$ cat src/rtl/micro80_pkg.sv
// Shared definitions for the Micro80 CPU to SDRAM word bridge:
// bridge state encoding, strobe idle level and controller bus widths.
package micro80_pkg;

  localparam int SDRAM_AW = 24;
  localparam int SDRAM_DW = 16;

  // Controller strobes are active-low, so "idle" is a high level.
  localparam logic STROBE_IDLE = 1'b1;

  typedef enum logic [2:0] {
    ST_INIT  = 3'd0,
    ST_IDLE  = 3'd1,
    ST_RREQ  = 3'd2,
    ST_RWAIT = 3'd3,
    ST_MERGE = 3'd4,
    ST_WREQ  = 3'd5,
    ST_WWAIT = 3'd6,
    ST_ACK   = 3'd7
  } state_t;

  function automatic logic [7:0] sel_byte(input logic [SDRAM_DW-1:0] word,
                                          input logic                hi);
    return hi ? word[15:8] : word[7:0];
  endfunction

endpackage

$ cat src/rtl/byte_merge.sv
// Replaces one byte lane of a 16-bit word with a new byte.
// hi_i = 1 selects the upper lane [15:8].
module byte_merge (
  input  logic [15:0] word_i,
  input  logic [7:0]  byte_i,
  input  logic        hi_i,
  output logic [15:0] word_o
);

  assign word_o = hi_i ? {byte_i, word_i[7:0]} : {word_i[15:8], byte_i};

endmodule

$ cat src/rtl/sdram_byte_bridge.sv
// Micro80 8-bit bus to 16-bit SDRAM controller bridge with a one-word
// read/write-through buffer and read-modify-write for byte stores.
module sdram_byte_bridge
  import micro80_pkg::*;
#(
  parameter logic [8:0] PAGE   = 9'h000,
  parameter bit         BUF_EN = 1'b1
) (
  input  logic                clk,
  input  logic                rst,
  input  logic [15:0]         cpu_addr,
  input  logic                cpu_rd,
  input  logic                cpu_wr,
  input  logic [7:0]          cpu_din,
  output logic [7:0]          cpu_dout,
  output logic                cpu_ready,
  output logic                mem_rd_n,
  output logic                mem_wr_n,
  output logic [SDRAM_AW-1:0] mem_add,
  output logic [SDRAM_DW-1:0] mem_di,
  input  logic [SDRAM_DW-1:0] mem_do,
  input  logic                mem_rdy
);

  state_t                state_q;
  logic                  arm_q;
  logic                  rmw_q;
  logic                  buf_v_q;
  logic [14:0]           buf_tag_q;
  logic [SDRAM_DW-1:0]   buf_data_q;
  logic [7:0]            cpu_dout_q;
  logic                  cpu_ready_q;
  logic                  mem_rd_n_q;
  logic                  mem_wr_n_q;
  logic [SDRAM_AW-1:0]   mem_add_q;
  logic [SDRAM_DW-1:0]   mem_di_q;

  logic [14:0]           word_sel;
  logic                  lane_hi;
  logic                  buf_hit;
  logic [SDRAM_DW-1:0]   merged_word;

  assign word_sel = cpu_addr[15:1];
  assign lane_hi  = cpu_addr[0];
  assign buf_hit  = BUF_EN && buf_v_q && (buf_tag_q == word_sel);

  // One merger serves both the write-hit path (IDLE) and MERGE, since both
  // patch the current buffer word with the CPU byte.
  byte_merge u_byte_merge (
    .word_i (buf_data_q),
    .byte_i (cpu_din),
    .hi_i   (lane_hi),
    .word_o (merged_word)
  );

  always_ff @(posedge clk or posedge rst) begin
    if (rst) begin
      state_q     <= ST_INIT;
      arm_q       <= 1'b0;
      rmw_q       <= 1'b0;
      buf_v_q     <= 1'b0;
      buf_tag_q   <= '0;
      buf_data_q  <= '0;
      cpu_dout_q  <= 8'h00;
      cpu_ready_q <= 1'b0;
      mem_rd_n_q  <= STROBE_IDLE;
      mem_wr_n_q  <= STROBE_IDLE;
      mem_add_q   <= '0;
      mem_di_q    <= '0;
    end else begin
      cpu_ready_q <= 1'b0;

      case (state_q)
        ST_INIT: begin
          if (mem_rdy) state_q <= ST_IDLE;
        end

        ST_IDLE: begin
          if (arm_q && cpu_wr) begin
            mem_add_q <= {PAGE, word_sel};
            if (buf_hit) begin
              buf_data_q <= merged_word;
              mem_di_q   <= merged_word;
              state_q    <= ST_WREQ;
            end else begin
              rmw_q   <= 1'b1;
              state_q <= ST_RREQ;
            end
          end else if (arm_q && cpu_rd) begin
            if (buf_hit) begin
              cpu_dout_q  <= sel_byte(buf_data_q, lane_hi);
              cpu_ready_q <= 1'b1;
              state_q     <= ST_ACK;
            end else begin
              rmw_q     <= 1'b0;
              mem_add_q <= {PAGE, word_sel};
              state_q   <= ST_RREQ;
            end
          end
        end

        // Only leave once our own strobe has been seen by a busy controller.
        ST_RREQ: begin
          if (!mem_rd_n_q && !mem_rdy) begin
            mem_rd_n_q <= STROBE_IDLE;
            state_q    <= ST_RWAIT;
          end else if (mem_rdy) begin
            mem_rd_n_q <= 1'b0;
          end
        end

        ST_RWAIT: begin
          if (mem_rdy) begin
            buf_data_q <= mem_do;
            buf_tag_q  <= mem_add_q[14:0];
            buf_v_q    <= 1'b1;
            if (rmw_q) begin
              state_q <= ST_MERGE;
            end else begin
              cpu_dout_q  <= sel_byte(mem_do, lane_hi);
              cpu_ready_q <= 1'b1;
              state_q     <= ST_ACK;
            end
          end
        end

        ST_MERGE: begin
          buf_data_q <= merged_word;
          mem_di_q   <= merged_word;
          state_q    <= ST_WREQ;
        end

        ST_WREQ: begin
          if (!mem_wr_n_q && !mem_rdy) begin
            mem_wr_n_q <= STROBE_IDLE;
            state_q    <= ST_WWAIT;
          end else if (mem_rdy) begin
            mem_wr_n_q <= 1'b0;
          end
        end

        ST_WWAIT: begin
          if (mem_rdy) begin
            cpu_ready_q <= 1'b1;
            state_q     <= ST_ACK;
          end
        end

        ST_ACK: begin
          arm_q   <= 1'b0;
          state_q <= ST_IDLE;
        end

        default: state_q <= ST_INIT;
      endcase

      // NOTE: this non-blocking assignment comes after the case on purpose;
      // the last NBA to arm_q wins, so an idle bus re-arms even during ACK.
      if (!cpu_rd && !cpu_wr) arm_q <= 1'b1;
    end
  end

  assign cpu_dout  = cpu_dout_q;
  assign cpu_ready = cpu_ready_q;
  assign mem_rd_n  = mem_rd_n_q;
  assign mem_wr_n  = mem_wr_n_q;
  assign mem_add   = mem_add_q;
  assign mem_di    = mem_di_q;

endmodule

$ cat config.mk
export PLATFORM = asap7
export DESIGN_NAME = sdram_byte_bridge
export DESIGN_NICKNAME = d
export VERILOG_FILES = /design/src/rtl/micro80_pkg.sv /design/src/rtl/byte_merge.sv /design/src/rtl/sdram_byte_bridge.sv
export SDC_FILE = /design/constraint.sdc
export NUM_CORES = 1
export LEC_CHECK = 0
export ABC_AREA = 1
export BUFFER_PORTS_ARGS = -buffer_cell BUFx4_ASAP7_75t_R
export CAP_MARGIN = 20
export CORE_MARGIN = 0.5
export CORE_UTILIZATION = 45
export CORNER = BC
export DETAILED_ROUTE_END_ITERATION = 12
export HOLD_SLACK_MARGIN = 10.0
export PLACE_DENSITY = 0.77
export SYNTH_ARGS = -nofsm -noshare
export SYNTH_HDL_FRONTEND = slang
export SYNTH_SLANG_ARGS = --single-unit
export TNS_END_PERCENT = 10
$ cat constraint.sdc
# times in ps, capacitances in fF
create_clock -name clk -period 810 [get_ports clk]
set_clock_uncertainty 10 [all_clocks]
set_input_delay 162 -clock clk [delete_from_list [all_inputs] [get_ports clk]]
set_output_delay 162 -clock clk [all_outputs]
set_load 0.5 [all_outputs]
$ cat asap7_excerpts/config.mk
# Some lines of asap7/config.mk
# A value set with ?= is a default, which the design's own settings replace.
export DONT_USE_CELLS          = *x1p*_ASAP7* *xp*_ASAP7*
export DONT_USE_CELLS          += SDF* ICG*
export PLACE_DENSITY ?= 0.60
export MIN_ROUTING_LAYER       ?= M2
export MIN_CLK_ROUTING_LAYER   ?= M4
export MAX_ROUTING_LAYER       ?= M7
$ cat asap7_excerpts/tech.lef
# Some lines of asap7/lef/asap7_tech_1x_201209.lef
LAYER M1
  TYPE ROUTING ;
  DIRECTION VERTICAL ;
  PITCH 0.036 ;
  WIDTH 0.018 ;
END M1
LAYER M2
  TYPE ROUTING ;
  DIRECTION HORIZONTAL ;
  WIDTH 0.018 ;
  PITCH 0.045 0.036 ;
END M2
LAYER M3
  TYPE ROUTING ;
  DIRECTION VERTICAL ;
  PITCH 0.036 ;
  WIDTH 0.018 ;
END M3
LAYER M4
  TYPE ROUTING ;
  DIRECTION HORIZONTAL ;
  PITCH 0.048 ;
  WIDTH 0.024 ;
END M4
LAYER M5
  TYPE ROUTING ;
  DIRECTION VERTICAL ;
  PITCH 0.048 ;
  WIDTH 0.024 ;
END M5
LAYER M6
  TYPE ROUTING ;
  DIRECTION HORIZONTAL ;
  PITCH 0.064 ;
  WIDTH 0.032 ;
END M6
LAYER M7
  TYPE ROUTING ;
  DIRECTION VERTICAL ;
  PITCH 0.064 ;
  WIDTH 0.032 ;
  TYPE ROUTING ;
  DIRECTION VERTICAL ;
END M7
# Some lines of asap7/lef/asap7sc7p5t_28_R_1x_220121a.lef
SITE asap7sc7p5t
  CLASS CORE ;
  SIZE 0.054 BY 0.270 ;
END asap7sc7p5t
$ cat asap7_excerpts/setRC.tcl
# Some lines of asap7/setRC.tcl
# Resistance in kohm and capacitance in fF, per um of wire. Final timing uses extracted values instead.
set_layer_rc -layer M2 -resistance 4.62311E-02 -capacitance 1.84542E-01
set_layer_rc -layer M3 -resistance 3.63251E-02 -capacitance 1.53955E-01
set_layer_rc -layer M4 -resistance 2.03083E-02 -capacitance 1.89434E-01
set_layer_rc -layer M5 -resistance 1.93005E-02 -capacitance 1.71593E-01
set_layer_rc -layer M6 -resistance 1.18619E-02 -capacitance 1.76146E-01
set_layer_rc -layer M7 -resistance 1.25311E-02 -capacitance 1.47030E-01
set_wire_rc -signal -resistance 3.23151E-02 -capacitance 1.73323E-01
set_wire_rc -clock -resistance 5.13971E-02 -capacitance 1.44549E-01
$ cat asap7_excerpts/cells.lib
/* Parts of the Liberty data used for synthesis and timing (excerpt, values as in the source).
   Cells: for some kinds of gate, the type with the most instances after synthesis of the first run.
   Some cells of the worst setup path after layout of the first run are included. Some of that
   path's arcs have their delay table, with only the index points near the path's slews and loads.
   Further tables are examples, with their first few index points only. Units and nominal
   conditions, the same in each file, are given once. Other cells, attributes and tables are
   omitted. */
/* asap7/lib/NLDM/asap7sc7p5t_AO_RVT_FF_nldm_211120.lib.gz */
library (asap7sc7p5t_AO_RVT_FF_nldm_211120) {
  delay_model : table_lookup;
  capacitive_load_unit (1,ff);
  leakage_power_unit : "1pW";
  time_unit : "1ps";
  voltage_unit : "1V";
  input_threshold_pct_fall : 50;
  input_threshold_pct_rise : 50;
  nom_temperature : 0;
  nom_voltage : 0.77;
  output_threshold_pct_fall : 50;
  output_threshold_pct_rise : 50;
  slew_lower_threshold_pct_fall : 10;
  slew_lower_threshold_pct_rise : 10;
  slew_upper_threshold_pct_fall : 90;
  slew_upper_threshold_pct_rise : 90;
  operating_conditions (PVT_0P77V_0C) {
    process : 1;
    temperature : 0;
    voltage : 0.77;
  }
  cell (AO21x1_ASAP7_75t_R) {
    area : 0.08748;
    leakage_power () {
      value : 82.0151;
    }
    pin (Y) {
      direction : output;
      function : "(A1 * A2) + (B)";
      max_capacitance : 46.08;
    }
    pin (A1) {
      direction : input;
      capacitance : 0.620008;
    }
    pin (A2) {
      direction : input;
      capacitance : 0.634173;
    }
    pin (B) {
      direction : input;
      capacitance : 0.634463;
    }
  }
}
/* asap7/lib/NLDM/asap7sc7p5t_INVBUF_RVT_FF_nldm_220122.lib.gz */
library (asap7sc7p5t_INVBUF_RVT_FF_nldm_211120) {
  lu_table_template (delay_template_7x7_x1) {
    variable_1 : input_net_transition;
    variable_2 : total_output_net_capacitance;
  }
  cell (BUFx4_ASAP7_75t_R) {
    area : 0.10206;
    pin (Y) {
      direction : output;
      function : "A";
      max_capacitance : 184.32;
      timing () {
        related_pin : "A";
        timing_sense : positive_unate;
        timing_type : combinational;
        cell_fall (delay_template_7x7_x1) {
          index_1 ("5, 10");
          index_2 ("5.76, 11.52");
          values ( \
            "21.5124, 25.7711", \
            "23.065, 27.3391" \
          );
        }
      }
    }
    pin (A) {
      direction : input;
      capacitance : 0.581966;
    }
  }
  cell (INVx1_ASAP7_75t_R) {
    area : 0.04374;
    leakage_power () {
      value : 32.6162;
    }
    pin (Y) {
      direction : output;
      function : "!A";
      max_capacitance : 46.08;
    }
    pin (A) {
      direction : input;
      capacitance : 0.683716;
    }
  }
}
/* asap7/lib/NLDM/asap7sc7p5t_OA_RVT_FF_nldm_211120.lib.gz */
library (asap7sc7p5t_OA_RVT_FF_nldm_211120) {
  lu_table_template (delay_template_7x7_x1) {
    variable_1 : input_net_transition;
    variable_2 : total_output_net_capacitance;
  }
  cell (OAI21x1_ASAP7_75t_R) {
    area : 0.11664;
    pin (Y) {
      direction : output;
      function : "(!A1 * !A2) + (!B)";
      max_capacitance : 46.08;
      timing () {
        related_pin : "A1";
        timing_sense : negative_unate;
        timing_type : combinational;
        cell_fall (delay_template_7x7_x1) {
          index_1 ("10, 20");
          index_2 ("2.88, 5.76, 11.52");
          values ( \
            "11.2231, 17.0461, 28.5725", \
            "12.9308, 18.9553, 30.5535" \
          );
        }
      }
    }
    pin (A1) {
      direction : input;
      capacitance : 1.23921;
    }
    pin (A2) {
      direction : input;
      capacitance : 1.07892;
    }
    pin (B) {
      direction : input;
      capacitance : 1.37889;
    }
  }
}
/* asap7/lib/NLDM/asap7sc7p5t_SIMPLE_RVT_FF_nldm_211120.lib.gz */
library (asap7sc7p5t_SIMPLE_RVT_FF_nldm_250407) {
  lu_table_template (delay_template_7x7) {
    variable_1 : input_net_transition;
    variable_2 : total_output_net_capacitance;
  }
  power_lut_template (power_template_7x7) {
    variable_1 : input_transition_time;
    variable_2 : total_output_net_capacitance;
  }
  cell (NAND2x1_ASAP7_75t_R) {
    area : 0.08748;
    cell_leakage_power : 73.0228;
    leakage_power () {
      value : 73.0228;
    }
    pin (Y) {
      direction : output;
      function : "(!A) + (!B)";
      max_capacitance : 46.08;
      timing () {
        related_pin : "B";
        timing_sense : negative_unate;
        timing_type : combinational;
        cell_rise (delay_template_7x7) {
          index_1 ("5, 10, 20");
          index_2 ("0.72, 1.44");
          values ( \
            "6.22961, 8.31209", \
            "7.80387, 9.91639", \
            "10.0462, 12.84" \
          );
        }
      }
      internal_power () {
        related_pin : "B";
        rise_power (power_template_7x7) {
          index_1 ("5, 10");
          index_2 ("0.72, 1.44");
          values ( \
            "0.258992, 0.283162", \
            "0.236216, 0.257186" \
          );
        }
      }
    }
    pin (A) {
      direction : input;
      capacitance : 1.07898;
    }
    pin (B) {
      direction : input;
      capacitance : 1.08055;
    }
  }
  cell (NAND2x2_ASAP7_75t_R) {
    area : 0.1458;
    pin (Y) {
      direction : output;
      function : "(!A) + (!B)";
      max_capacitance : 92.16;
      timing () {
        related_pin : "B";
        timing_sense : negative_unate;
        timing_type : combinational;
        cell_rise (delay_template_7x7) {
          index_1 ("10, 20, 40");
          index_2 ("2.88, 5.76");
          values ( \
            "10.0419, 14.0515", \
            "12.9648, 17.418", \
            "17.103, 22.9483" \
          );
        }
      }
    }
    pin (A) {
      direction : input;
      capacitance : 2.09909;
    }
    pin (B) {
      direction : input;
      capacitance : 2.22176;
    }
  }
  cell (NOR2x1_ASAP7_75t_R) {
    area : 0.08748;
    pin (Y) {
      direction : output;
      function : "(!A * !B)";
      max_capacitance : 46.08;
      timing () {
        related_pin : "A";
        timing_sense : negative_unate;
        timing_type : combinational;
        cell_rise (delay_template_7x7) {
          index_1 ("5, 10, 20");
          index_2 ("1.44, 2.88");
          values ( \
            "8.7756, 12.5136", \
            "10.0696, 13.8263", \
            "12.0373, 16.2116" \
          );
        }
        cell_fall (delay_template_7x7) {
          index_1 ("20, 40, 80");
          index_2 ("0.72, 1.44, 2.88");
          values ( \
            "10.7685, 13.0528, 16.8839", \
            "13.8616, 16.8677, 21.8466", \
            "18.0619, 21.9238, 28.4973" \
          );
        }
      }
      timing () {
        related_pin : "B";
        timing_sense : negative_unate;
        timing_type : combinational;
        cell_fall (delay_template_7x7) {
          index_1 ("10, 20");
          index_2 ("1.44, 2.88");
          values ( \
            "9.07232, 12.5792", \
            "11.4265, 15.6103" \
          );
        }
      }
    }
    pin (A) {
      direction : input;
      capacitance : 1.08944;
    }
    pin (B) {
      direction : input;
      capacitance : 1.10419;
    }
  }
}
/* asap7/lib/NLDM/asap7sc7p5t_SEQ_RVT_FF_nldm_220123.lib */
library (asap7sc7p5t_SEQ_RVT_FF_nldm_220123) {
  power_lut_template (passive_power_template_7x1) {
    variable_1 : input_transition_time;
  }
  cell (DFFASRHQNx1_ASAP7_75t_R) {
    area : 0.37908;
    leakage_power () {
      value : 190.671;
    }
    pin (QN) {
      direction : output;
      function : "IQN";
      max_capacitance : 46.08;
    }
    pin (CLK) {
      direction : input;
      capacitance : 0.503152;
      internal_power () {
        when : "(!D * !RESETN * !SETN * !QN)";
        rise_power (passive_power_template_7x1) {
          index_1 ("5, 10");
          values ( \
            "0.3345, 0.32966" \
          );
        }
      }
    }
    pin (D) {
      direction : input;
      capacitance : 0.623429;
    }
    pin (RESETN) {
      direction : input;
      capacitance : 0.802909;
    }
    pin (SETN) {
      direction : input;
      capacitance : 1.16446;
    }
    ff (IQN,IQNN) {
      clear : "!SETN";
      clocked_on : "CLK";
      next_state : "!D";
      preset : "!RESETN";
    }
  }
}
Word-level counts from Yosys, hierarchy flattened
Index checks and enable logic that the tools add are counted.

Mux-type cells: 44. Reductions and logical operators: 28. Eq/ne operators: 22.

Operators by type and width (number): two-way mux 24 bit (3); two-way mux 16 bit (4); two-way mux 8 bit (7); one-hot mux 16 bit (3 select lines) (1); one-hot mux 16 bit (2 select lines) (1); two-way mux 3 bit (9); inequality test 2 bit, second input constant (12); one-hot mux 3 bit (8 select lines) (1); one-hot mux 8 bit (2 select lines) (1); equality test 15 bit (1); two-way mux 1 bit (15); equality test 3 bit, second input constant (4); AND reduction 6 bit (2); nonzero test 2 bit (6); AND reduction 4 bit (2); equality test 3 x 2 -> 1 bit, second input constant (2); logical AND 1 bit (6); AND reduction 2 bit (3); AND reduction 3 bit (2); zero test 1 bit (5); equality test 3 x 1 -> 1 bit, second input constant (1); zero test 3 bit (1); inequality test 3 bit, second input constant (1); one-hot mux 1 bit (3 select lines) (1); other kinds (3) (3).

Flip-flop bits (word level): 88. Bits of input ports: 45. Logic and storage cells: 106.

Depth between registers and ports, before layout
Gate-level depths: netlist of the first run.

Word-level depth: 6. Mapped depth: 12. Gate-level depth less buffers: 10.

Modules after synthesis
Synthesis of the first run repeated with hierarchy kept, for this count alone.

Cell total of the unflattened synthesis: 644. Area total of the unflattened synthesis: 83.296 sq um.

Modules (own cells, without submodules): sdram_byte_bridge (cells an instance 592, area each 77.070 sq um, times used 1, seq. area each 29.947 sq um); byte_merge (cells an instance 52, area each 6.226 sq um, times used 1, seq. area each 0.000 sq um).

Least setup slack after synthesis of the first run
No wires, ideal clock.

Kind: input -> register. Start: input cpu_addr[15]. End: register mem_add_q[10] (netlist: mem_add[10]). Path slack: 472.0 ps. Arrival time: 313.2 ps. Library setup time: 14.8 ps. Required time: 785.2 ps. Cell stages on the path: 11. Buffers on the path: 2. Cell sequence: BUFx4f -> NOR2x2 -> NOR2x2 -> NAND2x2 -> NOR2x2 -> NAND2x2 -> OAI21x1 -> OAI21x1 -> BUFx12f -> NAND2x2 -> NAND2x2.

Word-level cells in the longest chain between the ends: 4.

Ends and longest elaborated chain: start: declaration (RTL line sdram_byte_bridge.sv:11) `input logic [15:0] cpu_addr,`; equality test 15 bit (RTL line sdram_byte_bridge.sv:45) `assign buf_hit = BUF_EN && buf_v_q && (buf_tag_q == word_sel);`; logical AND 1 bit (RTL line sdram_byte_bridge.sv:45); inequality test 2 x 1 -> 1 bit (no source line); AND reduction 3 bit (no source line); end signal: assignment (RTL line sdram_byte_bridge.sv:80) `mem_add_q <= {PAGE, word_sel};`; end signal: assignment (RTL line sdram_byte_bridge.sv:96) `mem_add_q <= {PAGE, word_sel};`; end: declaration (RTL line sdram_byte_bridge.sv:35) `logic [SDRAM_AW-1:0] mem_add_q;`.

Every way passes these cells. A chain may end at the register's enable or synchronous reset.

Final worst setup path of the first run
Start: input cpu_addr[7]. End: register mem_add_q[0] (netlist: mem_add[0]).

Same word-level chain as after synthesis.

Use of the excerpt's cells after synthesis of the first run
Cells by type: NAND2x1 (number 101, area of all instances 8.835 sq um); INVx1 (number 90, area of all instances 3.937 sq um); DFFASRHQNx1 (number 79, area of all instances 29.947 sq um); AO21x1 (number 72, area of all instances 6.299 sq um); NOR2x1 (number 61, area of all instances 5.336 sq um); OAI21x1 (number 48, area of all instances 5.599 sq um); NAND2x2 (number 26, area of all instances 3.791 sq um); other types (27) (number 172, area of all instances 20.062 sq um); total (number 649, area of all instances 83.806 sq um).

Cell delays on the worst setup path of the routed design of the first run
Loads are pin plus wire capacitance. Wire resistance can move a delay away from a plain table lookup.

Kind: input -> register. Arrival at the input port: 162.0 ps.

Arc by arc: BUFx4 (pins A to Y, edges fall to fall, wire delay to the input 0.0 ps, input slew 0.1 ps, fanout 4, load capacitance 5.77 fF, arc delay 19.8 ps); NOR2x1 (pins A to Y, edges fall to rise, wire delay to the input 0.6 ps, input slew 13.3 ps, fanout 2, load capacitance 2.54 fF, arc delay 13.6 ps); NOR2x1 (pins A to Y, edges rise to fall, wire delay to the input 0.1 ps, input slew 25.7 ps, fanout 1, load capacitance 1.18 fF, arc delay 13.2 ps); NAND2x1 (pins B to Y, edges fall to rise, wire delay to the input 0.1 ps, input slew 14.1 ps, fanout 1, load capacitance 1.21 fF, arc delay 10.3 ps); NOR2x1 (pins B to Y, edges rise to fall, wire delay to the input 0.1 ps, input slew 12.9 ps, fanout 1, load capacitance 2.35 fF, arc delay 12.0 ps); NAND2x2 (pins B to Y, edges fall to rise, wire delay to the input 0.2 ps, input slew 17.0 ps, fanout 3, load capacitance 4.26 fF, arc delay 14.0 ps); OAI21x1 (pins A1 to Y, edges rise to fall, wire delay to the input 0.4 ps, input slew 19.4 ps, fanout 2, load capacitance 3.75 fF, arc delay 14.4 ps); OAI21x1 (pins A2 to Y, edges fall to rise, wire delay to the input 0.3 ps, input slew 23.5 ps, fanout 15, load capacitance 31.14 fF, arc delay 86.5 ps); NAND2x1 (pins B to Y, edges rise to fall, wire delay to the input 5.9 ps, input slew 194.5 ps, fanout 1, load capacitance 1.10 fF, arc delay 14.2 ps); NAND2x1 (pins A to Y, edges fall to rise, wire delay to the input 0.1 ps, input slew 31.0 ps, fanout 1, load capacitance 0.66 fF, arc delay 14.4 ps).

Arrival time: 382.3 ps. Required time: 833.7 ps. Path slack: 451.3 ps.

==> results.py, run 1 <==
metrics = {
    "outcome": {
        "outcome": "complete, no violations",
    },
    "logic_synthesis": {
        "synth.largest_area_cell": "DFFASRHQNx1",
        "post_synth.cell_area_avg_um2": 0.1291,
        "synth-main-ff-cell": "DFFASRHQNx1",
        "top_area_cell_type_share_of_the_netlist_area_pct": 35.73,
        "synthArstFlopShare_pct": 100.0,
        "post_synth_inst_count": 649,
        "post_synth_num_cell_types": 34,
        "mappedNetlistArea_um2": 83.81,
        "synth_sequential_area_ratio_pct": 35.73,
        "ys_seq_elements": 79,
        "yosysWarnings": 1,
        "post_synth_main_area_contributors": "DFFASRHQNx1 (36%), NAND2x1 (11%), AO21x1 (7.5%)",
    },
    "critical_path": {
        "crit_path_start_kind": "input port",
        "slowest_delay_ps": 87,
        "timing.critical_path.fanout_max": 15,
        "worst_path_cell_chain": "BUFx4 -> NOR2x1 -> NOR2x1 -> NAND2x1 -> NOR2x1 -> NAND2x2 -> OAI21x1 -> OAI21x1 -> NAND2x1 -> NAND2x1",
        "criticalPathCategory": "in2reg",
        "worst_setup_end_kind": "flop",
        "crit_required_ps": 834,
        "cp_slowest_cell": "OAI21x1",
        "timing.critical_path.arrival_ps": 382,
    },
    "worst_hold_path": {
        "timing.hold.worst.class": "reg2reg",
    },
    "clocking": {
        "cts_root_buf": "BUFx4",
        "clk-insertion-delay-late_ps": 48,
        "clock-sinks": 79,
        "cts_buffer_count": 9,
        "max-clock-path-buffers": 2,
        "path_clk_slew_ps": 19,
        "cts.repair.resized": 0,
        "tritoncts": "built",
        "cts_hold_repair.buffers": 0,
        "cts.htree.levels": 3,
        "postCtsSetupBuffers": 0,
    },
    "cells_and_area": {
        "syn2layout_area_growth_pct": 16.09,
        "antennaDiodeCount": 0,
        "layout.cells.most_common": "NAND2x1",
        "final_layout_size_suffix_gt1_share_pct": 22.99,
        "most-common-layout-cells": "NAND2x1 (101), BUFx4 (95), INVx1 (89), DFFASRHQNx1 (79), TIEHIx1 (79)",
        "finalNetCount": 836,
        "fillCellCount": 1008,
        "multiInputGateArea_um2": 44.70,
        "register_area_um2": 29.95,
    },
    "grt": {
        "grt_usage_pct": 9.180,
        "first_global_vias": 5238,
        "grt_remaining_overflow": 0,
        "maximum_number_of_pins_on_one_net_before_global_route_repair": 66,
        "wire_length_of_the_first_global_routing_pass_mm": 2.516,
    },
    "place": {
        "place_congestion": 0.5469,
        "detailedPlace.worstSlack_ps": 402.6,
        "io_buffers": 86,
        "dpl.hpwl_mm": 1.135,
    },
    "timing": {
        "finalHoldViolations": 0,
        "count_of_final_setup_violators": 0,
        "max_slew_margin_pct": 38.64,
        "fin_crit_sh_pct": 44.28,
        "period_needed_ps": 358.7,
        "maxClockFrequency_mhz": 2788,
        "final.setup.tns_ps": 0,
        "maxSlewViolCount": 0,
        "rsz0062_at_grt": "false",
        "tightestPinTransition_ps": 196.4,
        "layout_setup_ws_ps": 451.3,
    },
    "detailed_routing": {
        "drtIter0Drc": 190,
        "drcViolationCount": 0,
        "detailroute.via_count": 5736,
        "viasPerCell": 6.402,
        "route.detailed.wl_per_inst_um": 1.713,
        "drt_wl_total_mm": 1.535,
        "dr.pass1.iters": 4,
        "drt.antenna.violating_nets": 0,
    },
    "floorplanning": {
        "chipHeight_um": 14.65,
        "ios": 96,
        "floorplan.initialDensity_pct": 45.80,
        "overall_die_area_um2": 214.5,
        "core_um2": 183.0,
        "chipWidth_um": 14.65,
        "number_of_standard_cell_rows_in_the_floorplan": 50,
    },
    "power_and_ir_drop": {
        "power.ir.vdd_worst_uv": 2773,
        "cellPowerDensity_nw_per_um2": 10520,
        "total_leakage_power_nw": 49.39,
    },
    "run": {
        "cap_viol_max_count": 0,
    },
}
[final timing paths]
check	startpoint	end	slack (ps)	cells past startpoint
max in group asynchronous	rst	mem_add[13]	573	3
max	cpu_addr[7]	mem_add[0]	451	10
min	mem_di[2]	mem_di[2]	36	3
max reg2reg	state_q[2]	buf_data_q[11]	468	6
min in group asynchronous	rst	rmw_q	117	2
min reg2reg	mem_di[2]	mem_di[2]	36	3
[Yosys cell counts, types with 3 or more instances]
library cell	instances
INVx2	4
INVx4	3
XOR2x2	4
NAND2x2	26
OA211x2	8
BUFx6f	11
NAND3x1	33
NOR2x2	10
AND2x2	15
AOI21x1	7
AO21x1	72
NAND2x1	101
BUFx4f	4
AOI22x1	3
AND3x1	22
OAI22x1	4
BUFx3	3
OAI21x1	48
BUFx2	27
DFFASRHQNx1	79
INVx1	90
NOR2x1	61
[flip-flops by register name (all words and copies together), names as in the netlist, 3 cells and up]
register	count
buf_data_q	16
mem_di	16
buf_tag_q	15
mem_add	15
cpu_dout	8
state_q	3
[final cells by class]
type                            count  area share (%)
Clock buffer                       13           1.678
Multi-Input combinational cell    424           45.95
Timing Repair Buffer               91           9.711
Sequential cell                    79           30.78
Tap cell                          100           2.997
Clock inverter                      3          0.2847
Tie cell                           88           3.956
Inverter                           98           4.646
[logic make-up after synthesis]
logic type      after synthesis  synth area share (%)
flops                        79                 35.73
compound gates              147                 18.32
xor+xnor                      7                 1.357
buf+inv                     144                 10.82
simple gates                270                 33.66
other cells                   2                0.1044
[power breakdown]
part | internal [mW] | switching (mW)
Clock | 0.0528 | 0.0546
Combinational | 0.260 | 0.364
Sequential | 0.234 | 0.0582
Total | 0.547 | 0.477
[worst max-delay path: cells and delay by family]
| family | cells | cell delay (ps) |
|---|---|---|
| buf+inv | 1 | 20 |
| compound gates | 2 | 101 |
| simple gates | 7 | 92 |
[metrics by stage]
step / total power, mW / hold WS [ps] / std cells / utilization [%] / area (um2)
after floorplan: 0.8322 / 34.34 / 735 / - / 87.57
after global placement: 0.9076 / 35.40 / 877 / 51.86 / 94.89
after detailed placement: 0.9198 / 35.94 / 880 / 52.13 / 95.38
after CTS: 1.026 / 36.11 / 896 / 53.17 / 97.29
after global routing: 1.063 / 37.79 / 896 / 53.17 / 97.29
final: 1.023 / 35.93 / 896 / 53.17 / 97.29
[routing by layer]
layer	GRT usage [%]	vias to the layer above	part of all wire, %	wire length [um]
M7	0	-	0	0
M6	0	0	0	0
M5	2.459	0	2.6	40
M4	2.815	64	9.6	147
M3	17.57	319	49	745
M2	22.26	3129	39	600
M1	-	2224	-	-
No activity file was read; power rests on OpenSTA's default activity.
==> inputs of run 2 (changes only) <==
--- a/config.mk
+++ b/config.mk
@@ -5,7 +5,7 @@
 export SDC_FILE = /design/constraint.sdc
 export NUM_CORES = 1
 export LEC_CHECK = 0
-export ABC_AREA = 1
+export ABC_AREA = 0
 export BUFFER_PORTS_ARGS = -buffer_cell BUFx4_ASAP7_75t_R
 export CAP_MARGIN = 20
 export CORE_MARGIN = 0.5
@@ -13,7 +13,7 @@
 export CORNER = BC
 export DETAILED_ROUTE_END_ITERATION = 12
 export HOLD_SLACK_MARGIN = 10.0
-export PLACE_DENSITY = 0.77
+export PLACE_DENSITY = 0.8
 export SYNTH_ARGS = -nofsm -noshare
 export SYNTH_HDL_FRONTEND = slang
 export SYNTH_SLANG_ARGS = --single-unit
==> constraint.sdc (replaced) <==
# times in ps, capacitances in fF
create_clock -name clk -period 290 [get_ports clk]
set_clock_uncertainty 10 [all_clocks]
set_input_delay 58 -clock clk [delete_from_list [all_inputs] [get_ports clk]]
set_output_delay 58 -clock clk [all_outputs]
set_load 0.5 [all_outputs]
==> run 2 against run 1 <==
Non-clock buffer count is 22 higher. Clock power grew to 2.8 times the previous value. Hold slack worse by 19 ps. Register-to-register slack worse by 440 ps. Routed wire length is 10% higher. Count of clock-buffer cells in the layout is 1 lower. Via count is 4.1% higher. Sequential power grew to 3.0 times the previous value. Design area is 5.8% lower. Utilization is 2.8 points higher. Power grew to 2.7 times the previous value. Largest cell class unchanged.
==> results.py, run 2 <==
metrics = {
    "place": {
        "dpl.hpwl_mm": 1.264,
        "place_congestion": 0.5586,
        "dp.cells": 801,
        "io_buffers": 86,
        "detailedPlace.worstSlack_ps": 10.54,
        "placed_area_um2": 89.74,
    },
    "logic_synthesis": {
        "ys_seq_elements": 79,
        "yosysWarnings": 1,
        "top_area_cell_type_share_of_the_netlist_area_pct": 39.54,
        "post_synth_num_cell_types": 32,
        "post_synth_inst_count": 560,
        "synthArstFlopShare_pct": 100.0,
        "post_synth.cell_area_avg_um2": 0.1353,
        "synth_sequential_area_ratio_pct": 39.54,
        "synthTopCellsByCount": "DFFASRHQNx1 (79), AO21x1 (60), INVx1 (53)",
        "synth.largest_area_cell": "DFFASRHQNx1",
        "yosysMostFrequentCell": "DFFASRHQNx1",
        "mappedNetlistArea_um2": 75.74,
        "synth-main-ff-cell": "DFFASRHQNx1",
        "post_synth_main_area_contributors": "DFFASRHQNx1 (40%), AO21x1 (6.9%), OA21x2 (5.5%)",
    },
    "grt": {
        "grt-busiest-layer": "M2",
        "grt_usage_pct": 10.96,
        "grt_remaining_overflow": 0,
        "grt_util_m4_pct": 2.904,
        "wire_length_of_the_first_global_routing_pass_mm": 2.759,
        "groute.layer.m2.usage_pct": 25.31,
        "first_global_vias": 5522,
        "maximum_number_of_pins_on_one_net_before_global_route_repair": 45,
        "use_m3_pct": 22.64,
    },
    "floorplanning": {
        "chipWidth_um": 13.97,
        "floorplan.initialDensity_pct": 46.25,
        "core_um2": 163.8,
        "overall_die_area_um2": 195.2,
        "chipHeight_um": 13.97,
        "ios": 96,
        "number_of_standard_cell_rows_in_the_floorplan": 47,
    },
    "clocking": {
        "cts.repair.resized": 0,
        "clk-insertion-delay-late_ps": 49,
        "max-clock-path-buffers": 2,
        "postCtsSetupBuffers": 0,
        "path_clk_slew_ps": 20,
        "tritoncts": "built",
        "cts_root_buf": "BUFx4",
        "cts.htree.levels": 3,
        "cts_buffer_count": 9,
        "clock-sinks": 79,
        "cts_hold_repair.buffers": 0,
    },
    "critical_path": {
        "timing.reg2reg.setup_slack_ps": 28,
        "r2r_start": "buf_tag_q[14]",
        "crit_path_end": "mem_di[7]",
        "crit_required_ps": 313,
        "crit_path_start": "buf_tag_q[14]",
        "reg2regPathDepth": 7,
        "criticalPathCategory": "reg2reg",
        "timing.critical_path.arrival_ps": 284,
        "timing.rr.end": "mem_di[7]",
        "timing.critical_path.fanout_max": 16,
        "worst_setup_end_kind": "flop",
        "crit_path_start_kind": "flop",
    },
    "outcome": {
        "outcome": "complete, no violations",
    },
    "cells_and_area": {
        "most-common-layout-cells": "BUFx4 (95), DFFASRHQNx1 (79), TIEHIx1 (79), AO21x1 (60), INVx1 (52)",
        "final_layout_size_suffix_gt1_share_pct": 30.06,
        "finalNetCount": 763,
        "stdcell_count": 816,
        "syn2layout_area_growth_pct": 20.98,
        "layout.cells.most_common": "BUFx4",
        "final_cell_area_um2": 91.64,
        "antennaDiodeCount": 0,
    },
    "detailed_routing": {
        "drt.antenna.violating_nets": 0,
        "drtIter0Drc": 109,
        "viasPerCell": 7.317,
        "drcViolationCount": 0,
        "detailroute.via_count": 5971,
        "dr.pass1.iters": 4,
        "drt_wl_total_mm": 1.696,
        "route.detailed.wl_per_inst_um": 2.078,
    },
    "power_and_ir_drop": {
        "power.switching_fraction_pct": 38.62,
        "power.ir.vdd_worst_uv": 6555,
        "combPwrFrac_pct": 56.3,
        "pwr-share-clk_pct": 11.1,
        "cellPowerDensity_nw_per_um2": 29720,
        "p_seq_share_pct": 32.6,
        "total_leakage_power_nw": 45.27,
        "total_switching_power_mw": 1.052,
        "cell_int_power_mw": 1.672,
    },
    "timing": {
        "layout_setup_ws_ps": 28.37,
        "fin_hold_ws_ps": 17.25,
        "tightestPinTransition_ps": 111.6,
        "maxClockFrequency_mhz": 3822,
        "count_of_final_setup_violators": 0,
        "maxSlewViolCount": 0,
        "rsz0062_at_grt": "false",
        "max_slew_margin_pct": 65.13,
        "period_needed_ps": 261.6,
        "fin_crit_sh_pct": 90.22,
        "finalHoldViolations": 0,
        "final.setup.tns_ps": 0,
    },
    "worst_hold_path": {
        "timing.hold.worst.class": "in2reg",
    },
    "run": {
        "cap_viol_max_count": 0,
    },
}
run 2: cells by family (layout without fill, tap and decap cells):
kind of cell              Yosys count  in the layout  synth area share, %
AOI/OAI and AO/OA                 220            220                32.80
xor gates and xnor gates            8              8                1.694
buffers and inverters             105            181                8.508
DFF                                79             79                39.54
other                               2             88               0.1155
and+or+nand+nor                   146            146                17.34
run 2: final cells by class:
type                       instances  area, um2
clock inverter                     3     0.2770
multi-input combinational        374      39.26
tie                               88      3.849
tap                               94      2.741
timing repair buffer             113      11.61
fill                             849      72.14
clock buffer                      12      1.618
sequential                        79      29.95
inverter                          53      2.333
run 2: critical path, cell delays in order (launching register included):
cell and delay, ps:
DFFASRHQNx1 53, AO22x1 24, OR5x1 31, OR5x1 37
OR4x1 37, BUFx6f 22, AO22x1 23, OAI21x1 6
run 2: power by group through the flow:
stage,sequential [mW],clock [mW],combinational [mW]
floorplan,0.879,0,1.21
global placement,0.894,0,1.50
detailed placement,0.900,0,1.53
CTS,0.887,0.303,1.53
global route,0.900,0.315,1.60
finish,0.888,0.301,1.53
run 2: worst min path at each step:
stage / depth (start not counted) / endpoint / from / slack [ps]
floorplan: 1 / mem_di[0] / mem_di[0] / 27
global placement: 1 / mem_di[0] / mem_di[0] / 29
detailed placement: 1 / mem_di[0] / mem_di[0] / 29
CTS: 3 / buf_data_q[8] / mem_do[8] / 16
global route: 3 / buf_data_q[8] / mem_do[8] / 15
finish: 3 / buf_data_q[8] / mem_do[8] / 17
run 2: metal layers:
layer	part of all wire (%)	wire length [um]
M5	2.5	42
M3	52	878
M7	0	0
M4	12	206
M6	0	0
M2	33	568
run 2: through the flow:
stage / utilization (%) / total power, mW
after global placement: 54.79 / 2.395
after global routing: 55.95 / 2.818
after detailed placement: 54.79 / 2.426
final: 55.95 / 2.724
after floorplan: - / 2.093
after CTS: 55.95 / 2.722
==> inputs of run 3 (changes only) <==
--- a/config.mk
+++ b/config.mk
@@ -7,13 +7,12 @@
 export LEC_CHECK = 0
 export ABC_AREA = 0
 export BUFFER_PORTS_ARGS = -buffer_cell BUFx4_ASAP7_75t_R
-export CAP_MARGIN = 20
+export CAP_MARGIN = 0
 export CORE_MARGIN = 0.5
 export CORE_UTILIZATION = 45
 export CORNER = BC
 export DETAILED_ROUTE_END_ITERATION = 12
-export HOLD_SLACK_MARGIN = 10.0
-export PLACE_DENSITY = 0.8
+export PLACE_DENSITY = 0.79
 export SYNTH_ARGS = -nofsm -noshare
 export SYNTH_HDL_FRONTEND = slang
 export SYNTH_SLANG_ARGS = --single-unit
==> run 3 against run 2 <==
Combinational power about the same. Non-clock buffer count unchanged. Worst setup slack got worse by 8.6 ps. Global-route usage about the same. Maximum frequency decreased by 3.2%. Clock power increased by 9.6%. Final cell count increased by 0.12%. Power increased by 0.64%. Design area increased by 0.16%. Register-to-register slack got worse by 9 ps. Critical path type unchanged. Critical endpoint is now buf_data_q[1].
==> results.py, run 3 (same netlist as run 2, synthesis figures left out) <==
metrics = {
    "cells_and_area": {
        "fillCellCount": 859,
        "final_layout_size_suffix_gt1_share_pct": 30.15,
        "most-common-layout-cells": "BUFx4 (95), DFFASRHQNx1 (79), TIEHIx1 (79), AO21x1 (60), INVx1 (52)",
        "final_cell_area_um2": 91.78,
        "syn2layout_area_growth_pct": 21.17,
        "finalNetCount": 763,
        "antennaDiodeCount": 0,
        "layout.cells.most_common": "BUFx4",
        "register_area_um2": 29.95,
        "multiInputGateArea_um2": 39.26,
        "stdcell_count": 817,
    },
    "outcome": {
        "outcome": "complete, no violations",
    },
    "place": {
        "io_buffers": 86,
        "place_congestion": 0.5867,
        "placed_area_um2": 89.62,
        "dpl.hpwl_mm": 1.238,
        "dp.cells": 801,
    },
    "timing": {
        "rsz0062_at_grt": "false",
        "tightestPinTransition_ps": 120.7,
        "period_needed_ps": 270.2,
        "finalHoldViolations": 0,
        "final.setup.tns_ps": 0,
        "maxClockFrequency_mhz": 3701,
        "max_slew_margin_pct": 62.29,
        "count_of_final_setup_violators": 0,
        "fin_crit_sh_pct": 93.18,
        "maxSlewViolCount": 0,
    },
    "floorplanning": {
        "core_um2": 163.8,
        "overall_die_area_um2": 195.2,
        "floorplan.initialDensity_pct": 46.25,
        "number_of_standard_cell_rows_in_the_floorplan": 47,
        "chipHeight_um": 13.97,
        "chipWidth_um": 13.97,
        "ios": 96,
    },
    "clocking": {
        "tritoncts": "built",
        "cts_root_buf": "BUFx4",
        "clk-insertion-delay-late_ps": 50,
        "path_clk_slew_ps": 18,
        "max-clock-path-buffers": 2,
        "cts.repair.resized": 0,
        "clock-sinks": 79,
        "cts_buffer_count": 9,
        "cts.htree.levels": 3,
        "postCtsSetupBuffers": 0,
        "cts_hold_repair.buffers": 0,
    },
    "detailed_routing": {
        "drcViolationCount": 0,
        "viasPerCell": 7.442,
        "drtIter0Drc": 132,
        "detailroute.via_count": 6080,
        "drt.antenna.violating_nets": 0,
        "dr.pass1.iters": 4,
        "route.detailed.wl_per_inst_um": 2.070,
        "drt_wl_total_mm": 1.691,
    },
    "power_and_ir_drop": {
        "total_leakage_power_nw": 45.23,
        "cellPowerDensity_nw_per_um2": 29870,
        "power.ir.vdd_worst_uv": 7932,
    },
    "critical_path": {
        "reg2regPathDepth": 7,
        "worst_setup_end_kind": "flop",
        "crit_path_start_kind": "flop",
        "timing.critical_path.arrival_ps": 294,
        "timing.critical_path.fanout_max": 8,
        "crit_required_ps": 313,
        "criticalPathCategory": "reg2reg",
        "timing.reg2reg.setup_slack_ps": 20,
    },
    "grt": {
        "first_global_vias": 5622,
        "wire_length_of_the_first_global_routing_pass_mm": 2.733,
        "maximum_number_of_pins_on_one_net_before_global_route_repair": 45,
        "grt_usage_pct": 10.94,
        "grt_remaining_overflow": 0,
    },
    "worst_hold_path": {
        "worst_hold_path.num_cells": 3,
        "timing.hold.worst.class": "in2reg",
    },
    "run": {
        "cap_viol_max_count": 0,
    },
}
run 3: critical path: stages (launching register included):
cell and delay, ps:
DFFASRHQNx1 54, AO22x1 24, OR5x1 30, OR5x1 38, BUFx3 18, OA31x2 17
AO21x1 42, AOI22x1 19
run 3: final timing paths:
kind                                     from             to
worst max-delay path            buf_tag_q[14]  buf_data_q[1]
max in group asynchronous                 rst    cpu_dout[3]
worst min-delay path                mem_do[8]  buf_data_q[8]
min in group asynchronous                 rst      mem_di[0]
worst max register to register  buf_tag_q[14]  buf_data_q[1]
worst min register to register      mem_di[6]      mem_di[6]
run 3: metal layers:
| layer | part of all wire (%) | wire length, um | track usage (%) | up-vias |
|---|---|---|---|---|
| M7 | 0 | 0 | 0 | - |
| M6 | 0 | 0 | 0 | 0 |
| M5 | 2.5 | 43 | 2.428 | 0 |
| M4 | 12 | 198 | 3.027 | 60 |
| M3 | 51 | 868 | 22.56 | 450 |
| M2 | 34 | 581 | 25.23 | 3361 |
| M1 | - | - | - | 2209 |
run 3: where the power goes:
| part | total [mW] | switching (mW) | internal, mW |
|---|---|---|---|
| sequential | 0.889 | 0.183 | 0.706 |
| clock | 0.330 | 0.151 | 0.179 |
| combinational | 1.52 | 0.715 | 0.807 |
| total | 2.74 | 1.05 | 1.69 |
run 3: layout make-up:
type	count	area share, %
clock buffers	14	2.145
clock inverters	2	0.2065
inverters	53	2.542
multi-input cells	374	42.78
flip-flops and latches	79	32.63
well taps	94	2.986
tie cells	88	4.194
repair buffers	113	12.52
run 3: metrics by stage:
stage | total power [mW] | util [%] | setup WS [ps] | hold WS, ps
4_1_cts | 2.738 | 56.04 | 23.03 | 17.34
3_3_place_gp | 2.385 | 54.72 | 7.157 | 27.96
6_report | 2.741 | 56.04 | 19.79 | 18.81
3_5_place_dp | 2.413 | 54.72 | 3.917 | 28.42
2_1_floorplan | 2.093 | - | 13.30 | 26.87
5_1_grt | 2.833 | 56.04 | 16.50 | 15.79
